File: src/rtl/sat_event_monitor.sv
// Saturation event monitor: passes samples through, counts overflow/underflow
// events, and raises irq when a window's event count reaches a threshold.
// Optional peak |data_in| tracking is built when SAT_MON_PEAK_EN is defined.
module sat_event_monitor #(
  parameter int DATA_WIDTH = 16,
  parameter int CNT_WIDTH  = 16,
  parameter int WIN_WIDTH  = 16
) (
  input  logic                         clk,
  input  logic                         rst_n,
  input  logic signed [DATA_WIDTH-1:0] data_in,
  input  logic                         valid_in,
  input  logic                         overflow_in,
  input  logic                         underflow_in,
  input  logic                         enable,
  input  logic                         clear,
  input  logic [WIN_WIDTH-1:0]         win_len,
  input  logic [WIN_WIDTH-1:0]         threshold,
  output logic [DATA_WIDTH-1:0]        data_out,
  output logic                         valid_out,
  output logic [CNT_WIDTH-1:0]         ovf_count,
  output logic [CNT_WIDTH-1:0]         udf_count,
  output logic                         ovf_sticky,
  output logic                         udf_sticky,
  output logic                         irq,
  output logic [DATA_WIDTH-1:0]        peak_abs,
  output logic [1:0]                   state_dbg
);

  localparam logic [1:0] ST_IDLE  = 2'd0;
  localparam logic [1:0] ST_RUN   = 2'd1;
  localparam logic [1:0] ST_ALARM = 2'd2;

  logic [1:0]            state_q, state_d;
  logic [WIN_WIDTH-1:0]  win_cnt_q, win_cnt_d;
  logic [WIN_WIDTH-1:0]  win_evt_q, win_evt_d;
  logic [WIN_WIDTH:0]    samp_nxt;
  logic [WIN_WIDTH-1:0]  evt_nxt;
  logic [DATA_WIDTH-1:0] data_q;
  logic                  valid_q;
  logic [CNT_WIDTH-1:0]  ovf_cnt_q, ovf_cnt_d, udf_cnt_q, udf_cnt_d;
  logic                  ovf_st_q, ovf_st_d, udf_st_q, udf_st_d;
  logic                  ovf_evt, udf_evt, any_evt;

  assign ovf_evt = valid_in & overflow_in;
  assign udf_evt = valid_in & underflow_in;
  assign any_evt = ovf_evt | udf_evt;

  // Totals and sticky flags run independently of enable; clear drops a
  // coincident event.
  always_comb begin
    ovf_cnt_d = ovf_cnt_q;
    udf_cnt_d = udf_cnt_q;
    ovf_st_d  = ovf_st_q;
    udf_st_d  = udf_st_q;
    if (clear) begin
      ovf_cnt_d = '0;
      udf_cnt_d = '0;
      ovf_st_d  = 1'b0;
      udf_st_d  = 1'b0;
    end else begin
      if (ovf_evt) begin
        ovf_st_d = 1'b1;
        if (ovf_cnt_q != '1) ovf_cnt_d = ovf_cnt_q + 1'b1;
      end
      if (udf_evt) begin
        udf_st_d = 1'b1;
        if (udf_cnt_q != '1) udf_cnt_d = udf_cnt_q + 1'b1;
      end
    end
  end

  always_comb begin
    state_d   = state_q;
    win_cnt_d = win_cnt_q;
    win_evt_d = win_evt_q;
    samp_nxt  = {1'b0, win_cnt_q} + 1'b1;
    evt_nxt   = (any_evt && win_evt_q != '1) ? win_evt_q + 1'b1 : win_evt_q;
    case (state_q)
      ST_IDLE: begin
        win_cnt_d = '0;
        win_evt_d = '0;
        if (enable) state_d = ST_RUN;
      end
      ST_RUN: begin
        if (!enable) begin
          state_d   = ST_IDLE;
          win_cnt_d = '0;
          win_evt_d = '0;
        end else if (clear || win_len == '0) begin
          win_cnt_d = '0;
          win_evt_d = '0;
        end else if (valid_in) begin
          // >= so a shrunken win_len closes the window on the next sample.
          if (samp_nxt >= {1'b0, win_len}) begin
            win_cnt_d = '0;
            win_evt_d = '0;
            if (evt_nxt >= threshold) state_d = ST_ALARM;
          end else begin
            win_cnt_d = samp_nxt[WIN_WIDTH-1:0];
            win_evt_d = evt_nxt;
          end
        end
      end
      ST_ALARM: begin
        if (!enable) begin
          state_d   = ST_IDLE;
          win_cnt_d = '0;
          win_evt_d = '0;
        end else if (clear) begin
          state_d   = ST_RUN;
          win_cnt_d = '0;
          win_evt_d = '0;
        end
      end
      default: begin
        state_d   = ST_IDLE;
        win_cnt_d = '0;
        win_evt_d = '0;
      end
    endcase
  end

  always_ff @(posedge clk) begin
    if (!rst_n) begin
      state_q   <= ST_IDLE;
      win_cnt_q <= '0;
      win_evt_q <= '0;
      data_q    <= '0;
      valid_q   <= 1'b0;
      ovf_cnt_q <= '0;
      udf_cnt_q <= '0;
      ovf_st_q  <= 1'b0;
      udf_st_q  <= 1'b0;
    end else begin
      state_q   <= state_d;
      win_cnt_q <= win_cnt_d;
      win_evt_q <= win_evt_d;
      data_q    <= valid_in ? data_in : '0;
      valid_q   <= valid_in;
      ovf_cnt_q <= ovf_cnt_d;
      udf_cnt_q <= udf_cnt_d;
      ovf_st_q  <= ovf_st_d;
      udf_st_q  <= udf_st_d;
    end
  end

  assign data_out   = data_q;
  assign valid_out  = valid_q;
  assign ovf_count  = ovf_cnt_q;
  assign udf_count  = udf_cnt_q;
  assign ovf_sticky = ovf_st_q;
  assign udf_sticky = udf_st_q;
  assign irq        = (state_q == ST_ALARM);
  assign state_dbg  = state_q;

`ifdef SAT_MON_PEAK_EN
  logic [DATA_WIDTH-1:0] abs_in, peak_q;
  // Two's-complement negate of the most-negative value yields 2^(W-1) unsigned.
  assign abs_in = data_in[DATA_WIDTH-1] ? DATA_WIDTH'(~data_in + 1'b1) : data_in;

  always_ff @(posedge clk) begin
    if (!rst_n || clear) peak_q <= '0;
    else if (valid_in && abs_in > peak_q) peak_q <= abs_in;
  end

  assign peak_abs = peak_q;
`else
  assign peak_abs = '0;
`endif

endmodule

File: config.mk
export PLATFORM = ihp-sg13g2
export DESIGN_NAME = sat_event_monitor
export DESIGN_NICKNAME = d
export VERILOG_FILES = /design/src/rtl/sat_event_monitor.sv
export SDC_FILE = /design/constraint.sdc
export NUM_CORES = 1
export LEC_CHECK = 0
export ABC_AREA = 0
export BUFFER_PORTS_ARGS = -buffer_cell sg13g2_buf_2
export CELL_PAD_IN_SITES_DETAIL_PLACEMENT = 0
export CELL_PAD_IN_SITES_GLOBAL_PLACEMENT = 1
export CORE_ASPECT_RATIO = 0.8
export CORE_MARGIN = 24
export CORE_UTILIZATION = 36
export DETAILED_ROUTE_END_ITERATION = 16
export PLACE_DENSITY_LB_ADDON = 0.1
export SKIP_LAST_GASP = 1
export SYNTH_ARGS = -nofsm -noshare
export SYNTH_HDL_FRONTEND = slang
export SYNTH_SLANG_ARGS = --single-unit
File: constraint.sdc
create_clock -name clk -period 5.88 [get_ports clk]
set_input_delay 1.47 -clock clk [delete_from_list [all_inputs] [get_ports clk]]
set_output_delay 1.47 -clock clk [all_outputs]
set_load 0.02 [all_outputs]
Word-level counts from Yosys, hierarchy flattened
Cells that the tools add are included.
{"block": "totals", "register_bits": 85, "word_cells": 63}
{"block": "classes", "n_addsub": 4, "order_cmp": 2, "n_eq_ne": 12, "muxes": 22, "bitwise": 4, "n_reduce_logical": 10}
{"operator": "$mux 16", "n": 11}
{"operator": "$pmux 16 s2", "n": 2}
{"operator": "$add 16x1->16 const B", "n": 3}
{"operator": "$ne 16x16->1 const B", "n": 3}
{"operator": "$add 16x1->17 const B", "n": 1}
{"operator": "$ge 17x16->1", "n": 1}
{"operator": "$ge 16x16->1", "n": 1}
{"operator": "$logic_not 16->1", "n": 1}
{"operator": "$mux 2", "n": 8}
{"operator": "$ne 3x3->1 const B", "n": 5}
{"operator": "$reduce_and 2->1", "n": 4}
{"operator": "$pmux 2 s3", "n": 1}
{"operator": "$reduce_and 6->1", "n": 1}
{"operator": "$ne 4x4->1 const B", "n": 1}
{"operator": "$and 1x1->1", "n": 2}
{"operator": "$eq 2x1->1 const B", "n": 1}
{"operator": "$eq 2x2->1 const B", "n": 1}
{"operator": "$logic_not 2->1", "n": 1}
{"operator": "$ne 2x2->1 const B", "n": 1}
{"operator": "$reduce_or 2->1", "n": 1}
{"operator": "$logic_and 1x1->1", "n": 1}
{"operator": "$logic_or 1x1->1", "n": 1}
{"operator": "$not 1->1", "n": 1}
{"operator": "$or 1x1->1", "n": 1}

Longest topological paths before layout
Gate-level depths: netlist of the first run.
{"block": "depth", "ltp_word": 11, "depth_mapped": 14, "mapped_depth_nobuf": 9}

Worst setup path before layout of the first run
Ideal clock, no wire load.
{"block": "synth_path", "kind": "in2reg", "startpoint": "input port overflow_in", "endpoint": "register state_q[1] (netlist: state_dbg[1])", "setup_ps": 118, "t_arrival_ps": 2867, "required_time_ps": 5762, "path_slack_ps": 2895, "stages": 12, "path_cell_list": "o21ai_1 buf_2 or2_1 buf_4 nor3_1 nand4_1 buf_1 a21o_1 a221oi_1 nand4_1 a221oi_1 a21o_1"}
{"block": "synth_via", "elab_chain_len": 7}
{"item": "from (decl)", "line_no": "13", "source": "input logic overflow_in,"}
{"item": "$and 1x1->1", "line_no": "45", "source": "assign ovf_evt = valid_in & overflow_in;"}
{"item": "$or 1x1->1", "line_no": "47", "source": "assign any_evt = ovf_evt | udf_evt;"}
{"item": "$logic_and 1x1->1", "line_no": "78", "source": "evt_nxt = (any_evt && win_evt_q != '1) ? win_evt_q + 1'b1 : win_evt_q;"}
{"item": "$mux 16", "line_no": "78"}
{"item": "$ge 16x16->1", "line_no": "98", "source": "if (evt_nxt >= threshold) state_d = ST_ALARM;"}
{"item": "$ne 3x3->1 (no line)"}
{"item": "$reduce_and 6->1 (no line)"}
{"item": "to (signal assigned)", "line_no": "136", "source": "state_q <= state_d;"}
{"item": "to (decl)", "line_no": "34", "source": "logic [1:0] state_q, state_d;"}
Every way passes these cells.
A chain may end at the register's enable or synchronous reset.

Worst setup path in the final report of the first run
{"block": "layout_path", "startpoint": "input port valid_in", "endpoint": "register state_q[1] (netlist: state_dbg[1])"}
{"block": "layout_via", "elab_chain_len": 7, "elab_cells_between_ends": 9, "classes_between": "1 x order compare; 2 x eq/ne; 1 x mux; 3 x bitwise; 2 x reduce/logical"}
{"item": "from (decl)", "line_no": "12", "source": "input logic valid_in,"}
{"item": "$and 1x1->1 (on tied branches)", "line_no": "45, 46"}
{"item": "$or 1x1->1", "line_no": "47"}
{"item": "$logic_and 1x1->1", "line_no": "78"}
{"item": "$mux 16", "line_no": "78"}
{"item": "$ge 16x16->1", "line_no": "98"}
{"item": "$ne 3x3->1 (no line)"}
{"item": "$reduce_and 6->1 (no line) *"}
Every way passes the cells marked *; elsewhere a longest branch is shown, timed or not.

==> metrics.md, run 1 <==
| Metric | Value |
|---|---|
| Post-CTS Resized | `0` |
| Fin crit share | `0.5725` |
| Fill cells | `between 1,500 and 2,000` |
| Failing checks | `max-fanout violations` |
| Clock latency on the worst-skew pair | `0.30 ns` |
| GRT Total Usage | `0.06687` |
| N_taps | `0` |
| PwrDens | `roughly 120 nW/um^2` |
| Area of the multi-input gates | `between 5000 and 6000 sq um` |
| Routability Congestion | `roughly 0.53` |
| Maximum clock frequency | `297.1 MHz` |
| Wire length per cell | `25.00 um` |
| Clock tree root driver cell | `buf_8` |
| Hold Path Class | `flip-flop to flip-flop` |
| I/O Pins | `between 100 and 150` |
| Buffer levels on the longest clock path | `2` |
| Congestion Overflow GR | `0` |
| H-tree lvl count | `4` |
| Post-synth cell types | `35` |
| # port buffers | `approximately 110` |
| Crit path max fanout | `8` |
| Setup bufs post-CTS | `0` |
| Diodes inserted | `0` |
| FP Rows | `40` |
| Total wire length | `24,480 um` |
| Max-fanout violation count | `1` |
| Complex-gate fraction of the synthesized area | `0.1634` |
| Vias/cell | `about 5.7` |
| Register area | `around 4200 sq um` |
| Clk pin slew, worst setup/hold paths | `roughly 0.030 ns` |
| Min Tclk post-route | `3.366 ns` |
| Synthesized instance count | `782` |
| Final hold vios | `0` |
| Initial drt markers | `~220` |
| Ys flop type | `dfrbpq_1` |
| Seq/Total Area, Yosys | `0.3891` |
| Simple-Gate Fraction of Synth Area | `0.2964` |
| Final setup violation count | `0` |
| Yosys synthesis warning count | `1` |
| Sum of negative setup slack | `0 ns` |
| Synth Register Bits | `between 80 and 90` |
| CP Capture Type | `flip-flop` |
| Vias in the first global route | `slightly below 6,000` |
| Die H | `a little over 200 um` |
| Syn Area/Cell | `13.68 sq um` |
| Slew Limit Fails | `0` |
| Area Overhead vs Synth | `18.72%` |
| Startpoint types | `input port` |
| DRT antenna net count | `0` |
| Largest family of logic cells by synthesized area | `simple AND/OR/NAND/NOR gates` |
| CTS tree | `done` |
| Die area | `slightly below 50,000 sq um` |
| Metal4 wire len | `between 300 and 400 um` |
| Least-Margin Pin Slew | `about 0.44 ns` |
| Hpwl dp | `a little over 20,000 um` |
| Die width | `between 200 and 250 um` |
| Initial DRT Pass Iterations | `4` |
| Max cap viols | `0` |
| Inserted Clock Buffers | `17` |
| Initial Util | `0.3677` |
| Mapped Area | `~11,000 sq um` |
| Share of cells above drive strength 1 | `0.1348` |
| Core area | `29,100 sq um` |
| CTS Sinks | `85` |
| Critical path data arrival time | `around 3.5 ns` |
| XOR/XNOR Fraction of Synth Area | `0.04341` |
| CTS Hold Buffers Added | `0` |
| Min Hold Slack | `slightly below 0.3 ns` |
| Remaining DRCs | `0` |
| Clock skew | `between 0.009 and 0.01 ns` |
| Headroom to the max-slew limit | `0.8252` |
| DR vias | `5,602` |
| First-pass GRT wire length | `38,420 um` |
| Leakage | `1066 nW` |
| Outcome | `complete, but fails checks` |
| Proportion of synthesized area in mux cells | `0.005087` |
| Largest net degree at the start of global routing | `17` |
| Maximum vdd ir drop | `approximately 2.4 mV` |
| Routed wl Metal3 | `approximately 11,000 um` |
| WL Metal2 | `between 10,000 and 15,000 um` |
| Worst path required time | `just over 6 ns` |
| Nets | `just over 1,000` |
| Antenna violations before repair | `0` |
| RSZ-0062 raised after global routing | `no` |
| Setup CP Type | `input port to flip-flop` |
[synth_stat cells, types with 10 or more instances]
cell | number | area [sq um]
nor2b_1 | 18 | 163.3
and2_1 | 35 | 317.5
a221oi_1 | 18 | 261.3
nor4_1 | 10 | 108.9
nand2b_1 | 21 | 190.5
xor2_1 | 16 | 232.2
buf_2 | 16 | 145.2
buf_1 | 50 | 362.9
a21o_1 | 11 | 139.7
dfrbpq_1 | 85 | 4164
nand4_1 | 29 | 315.7
nand3_1 | 26 | 235.9
nor3_1 | 39 | 353.8
o21ai_1 | 67 | 607.8
nor2_1 | 75 | 544.3
a21oi_1 | 66 | 598.8
buf_8 | 10 | 235.9
inv_1 | 49 | 266.7
xnor2_1 | 16 | 232.2
nand2_1 | 69 | 500.8
[cells by family (layout without fill, tap and decap cells)]
| kind of cell | after synthesis | after routing |
|---|---|---|
| AOI/OAI and AO/OA | 174 | 174 |
| xor gates and xnor gates | 32 | 32 |
| buffers and inverters | 130 | 228 |
| DFF | 85 | 85 |
| muxes | 3 | 3 |
| other | 2 | 101 |
| and+or+nand+nor | 356 | 356 |
[final cells by class]
class / count / share of cell area
multi-input cells: 565 / 0.4282
flip-flops and latches: 85 / 0.3278
repair buffers: 151 / 0.1017
tie cells: 101 / 0.05770
clock buffers: 17 / 0.05898
clock inverters: 11 / 0.004713
inverters: 49 / 0.02099
[stage by stage]
stage | cells | power, mW | setup slack [ns] | utilization | cell area [sq um]
after global placement | 951 | 0.8752 | 2.317 | 0.4087 | 11900
after floorplan | 881 | 0.8472 | 2.895 | - | 11420
final | 979 | 1.475 | 2.514 | 0.4365 | 12700
after global routing | 979 | 1.523 | 2.348 | 0.4365 | 12700
after CTS | 979 | 1.489 | 2.558 | 0.4365 | 12700
after detailed placement | 951 | 0.8762 | 2.247 | 0.4087 | 11900
[path summary, 6_finish.rpt]
path	start	end	slack [ns]	depth (start not counted)
setup / recovery	valid_in	state_dbg[1]	2.51	10
hold / removal	udf_sticky	udf_sticky	0.30	2
setup reg to reg	win_cnt_q[5]	win_cnt_q[4]	3.05	13
hold reg to reg	udf_sticky	udf_sticky	0.30	2
[critical path: stages]
cell and delay (ns):
buf_2 0.08, o21ai_1 0.19, or2_1 0.23, nor3_1 0.19, nand4_1 0.36, a21o_1 0.20, a221oi_1 0.17, nand4_1 0.15
a221oi_1 0.31, a21o_1 0.18
[placed cells by master, fill, tap and decap left out, types with 18 or more instances in the layout]
master	instances
a21oi_1	66
a221oi_1	18
and2_1	35
buf_1	43
buf_2	108
dfrbpq_1	85
inv_1	60
nand2_1	69
nand2b_1	21
nand3_1	26
nand4_1	29
nor2_1	75
nor2b_1	18
nor3_1	39
o21ai_1	67
tiehi	85
[layer usage]
layer   track usage  share of wire  up-vias
Metal5            0         0.0022        -
Metal3       0.1130           0.46       81
Metal1            -              -     3001
Metal4            0          0.014        4
Metal2       0.1588           0.52     2516
[registers in the layout, indices dropped and copies added, names as in the netlist]
signal	count
win_evt_q	16
state_dbg	2
udf_sticky	1
ovf_sticky	1
valid_out	1
win_cnt_q	16
data_out	16
ovf_count	16
udf_count	16
[where the power goes]
group,internal [mW],switching (mW),total [mW]
clock network,0.413,0.191,0.604
registers,0.790,0.00219,0.792
logic,0.0276,0.0506,0.0783
total,1.23,0.244,1.47
(Power assumes the default switching activity.)
==> inputs of run 2 (changes only) <==
==> constraint.sdc (replaced) <==
create_clock -name clk -period 3.3 [get_ports clk]
set_input_delay 0.825 -clock clk [delete_from_list [all_inputs] [get_ports clk]]
set_output_delay 0.825 -clock clk [all_outputs]
set_load 0.02 [all_outputs]
==> run 2 against run 1 <==
  * Flip-flop and latch count unchanged
  * The run still ends with max-fanout violations unresolved
  * Via count fell by 0.20%
  * First-iteration DRC count fell by 1.8%
  * Sequential share of layout area is 0.056 points lower
  * Clock power is 79% higher
  * Sequential power is 78% higher
  * Global-route usage increased by 0.092 points
  * Largest power group unchanged
==> metrics.md, run 2 (same netlist as run 1, synthesis figures left out) <==
| Metric | Value |
|---|---|
| CP startpoint | `win_cnt_q[1] (was valid_in)` |
| CTS Sinks | `85 (unchanged)` |
| Wire length per cell | `25.12 um (was 25.00 um)` |
| Final hold vios | `0 (unchanged)` |
| Outcome | `complete, but fails checks (unchanged)` |
| Hpwl dp | `20,460 um (was 20,160 um)` |
| DR vias | `5,591 (was 5,602)` |
| Area Overhead vs Synth | `18.92% (was 18.72%)` |
| GRT Total Usage | `0.06779 (was 0.06687)` |
| Largest net degree at the start of global routing | `17 (unchanged)` |
| Critical R2R Launch | `win_cnt_q[1] (was win_cnt_q[5])` |
| Critical path data arrival time | `2.82 ns (was 3.54 ns)` |
| Buffer levels on the longest clock path | `2 (unchanged)` |
| FP Rows | `40 (unchanged)` |
| Failing checks | `max-fanout violations (unchanged)` |
| Switching pwr | `436.2 uW (was 243.7 uW)` |
| H-tree lvl count | `4 (unchanged)` |
| Sum of negative setup slack | `0 ns (unchanged)` |
| Clock skew | `0.006154 ns (was 0.009354 ns)` |
| Critical Path End | `win_cnt_q[7] (was state_dbg[1])` |
| CP max stage delay | `0.41 ns (was 0.36 ns)` |
| I/O Pins | `125 (unchanged)` |
| Antenna violations before repair | `0 (unchanged)` |
| Worst path required time | `3.47 ns (was 6.05 ns)` |
| DRT antenna net count | `0 (unchanged)` |
| Max cap viols | `0 (unchanged)` |
| Final setup violation count | `0 (unchanged)` |
| Headroom to the max-slew limit | `0.7901 (was 0.8252)` |
| Die width | `240.8 um (unchanged)` |
| PwrDens | `206.6 nW/um^2 (was 116.1 nW/um^2)` |
| Diodes inserted | `0 (unchanged)` |
| Clk pwr share | `0.410 (about the same)` |
| Slew Limit Fails | `0 (unchanged)` |
| CTS Hold Buffers Added | `0 (unchanged)` |
| Least-Margin Pin Slew | `0.5263 ns (was 0.4383 ns)` |
| Register-to-Register Path Depth | `12 (was 13)` |
| Clock tree root driver cell | `buf_8 (unchanged)` |
| Initial drt markers | `220 (was 224)` |
| Total wire length | `24,670 um (was 24,480 um)` |
| Total power draw | `2.629 mW (was 1.475 mW)` |
| # port buffers | `108 (unchanged)` |
| Die H | `202.2 um (unchanged)` |
| Min Tclk post-route | `2.643 ns` |
| Most Frequent Cell on Critical Path | `buf_1` |
| Int Pwr | `2.192 mW (was 1.230 mW)` |
| Switching Share | `0.1659 (was 0.1652)` |
| Core area | `29,100 sq um (unchanged)` |
| Maximum vdd ir drop | `2.991 mV (was 2.441 mV)` |
| Design area | `12,730 sq um (was 12,700 sq um)` |
| Die area | `48,680 sq um (unchanged)` |
| CP Capture Type | `flip-flop (unchanged)` |
| Flop pwr share | `0.537 (about the same)` |
| Vias in the first global route | `5,920 (was 5,886)` |
| Fin crit share | `0.8009` |
| Initial Util | `0.3677 (unchanged)` |
| Clock latency on the worst-skew pair | `0.30 ns (about the same)` |
| Worst r2r dst | `win_cnt_q[7] (was win_cnt_q[4])` |
| Inserted Clock Buffers | `17 (unchanged)` |
| Nets | `1,028 (was 1,025)` |
| Vias/cell | `5.693 (was 5.722)` |
| Logic pwr share | `0.054 (was 0.053)` |
| Finished Layout Cells | `982 (was 979)` |
| Initial DRT Pass Iterations | `5 (was 4)` |
| Setup bufs post-CTS | `0 (unchanged)` |
| Commonest cells after routing, fill and taps aside | `buf_2 (108), dfrbpq_1 (85), tiehi (85) (unchanged)` |
| Post-CTS Resized | `0 (unchanged)` |
| CTS tree | `done (unchanged)` |
| Pre-CTS setup slack | `0.4741 ns (was 2.247 ns)` |
| Worst-path cell chain | `buf_1 > nand4_1 > or4_1 > a22oi_1 > nand4_1 > or4_1 > o21ai_1 > a21oi_2 > buf_1 > buf_1 > a21oi_1 > o21ai_1 (was buf_2 > o21ai_1 > or2_1 > nor3_1 > nand4_1 > a21o_1 > a221oi_1 > nand4_1 > a221oi_1 > a21o_1)` |
| R2r setup slk | `0.66 ns (was 3.05 ns)` |
| Remaining DRCs | `0 (unchanged)` |
| Setup CP Type | `flip-flop to flip-flop (was input port to flip-flop)` |
| Routability Congestion | `0.5393 (was 0.5346)` |
| HP Start | `udf_sticky (unchanged)` |
| Slowest-stage cell, CP | `nand4_1 (unchanged)` |
| Crit path max fanout | `8 (unchanged)` |
| Share of cells above drive strength 1 | `0.1344 (was 0.1348)` |
| First-pass GRT wire length | `39,020 um (was 38,420 um)` |
| Final setup margin | `0.6569 ns (was 2.514 ns)` |
| Hold Path Class | `flip-flop to flip-flop (unchanged)` |
| Max-fanout violation count | `1 (unchanged)` |
| N_taps | `0 (unchanged)` |
| Clk pin slew, worst setup/hold paths | `0.03 ns (about the same)` |
| Congestion Overflow GR | `0 (unchanged)` |
| Fill cells | `1,859 (was 1,866)` |
| Maximum clock frequency | `378.3 MHz` |
| Commonest non-fill, non-tap cell in the layout | `buf_2 (unchanged)` |
| Leakage | `1067 nW (was 1066 nW)` |
| Post-DP Area | `11,920 sq um (was 11,900 sq um)` |
| Post-Place Cells | `954 (was 951)` |
| Startpoint types | `flip-flop (was input port)` |
| RSZ-0062 raised after global routing | `no (unchanged)` |
## run 2: cell count changes in the layout (fill, tap and decap cells not counted), sizes merged
cell  delta
buf      +3
## run 2: power by group through the flow
stage               logic (mW)  clock network (mW)  registers (mW)
finish                   0.141                1.08            1.41
global route             0.158                1.14            1.41
CTS                      0.139                1.10            1.41
detailed placement       0.138                   0            1.42
global placement         0.137                   0            1.42
floorplan               0.0804                   0            1.43
## run 2: area by class of cell
class / instances / area (sq um) / share of cell area
clock buffers: 17 / 749.3 / 0.05888
tie cells: 101 / 733.0 / 0.05760
repair buffers: 154 / 1314 / 0.1032
multi-input cells: 565 / 5440 / 0.4274
inverters: 49 / 266.7 / 0.02096
flip-flops and latches: 85 / 4164 / 0.3272
clock inverters: 11 / 59.88 / 0.004705
## run 2: worst min path at each step
stage / endpoint / cells past startpoint
finish: udf_sticky / 2
global route: win_evt_q[3] / 2
CTS: udf_sticky / 2
detailed placement: udf_sticky / 2
global placement: udf_sticky / 2
floorplan: win_cnt_q[15] / 2
## run 2: metal layers
metal   vias up  wire (um)  track usage
Metal1     3010          -            -
Metal2     2510      12800       0.1588
Metal3       71      11610       0.1163
Metal4        0        258            0
Metal5        -          0            0
## run 2: stage by stage
step	hold slack (ns)	util
floorplan	0.2807	-
finish	0.2994	0.4373
detailed placement	0.2855	0.4095
CTS	0.2942	0.4373
global route	0.3102	0.4373
global placement	0.2816	0.4095
## run 2: worst max-delay path, delay by kind of cell, from the launching register on
| family | cells | cell delay (ns) |
|---|---|---|
| AO/OA/AOI/OAI | 5 | 0.76 |
| flip-flops | 1 | 0.21 |
| AND/OR/NAND/NOR | 4 | 1.08 |
| buffers and inverters | 3 | 0.47 |
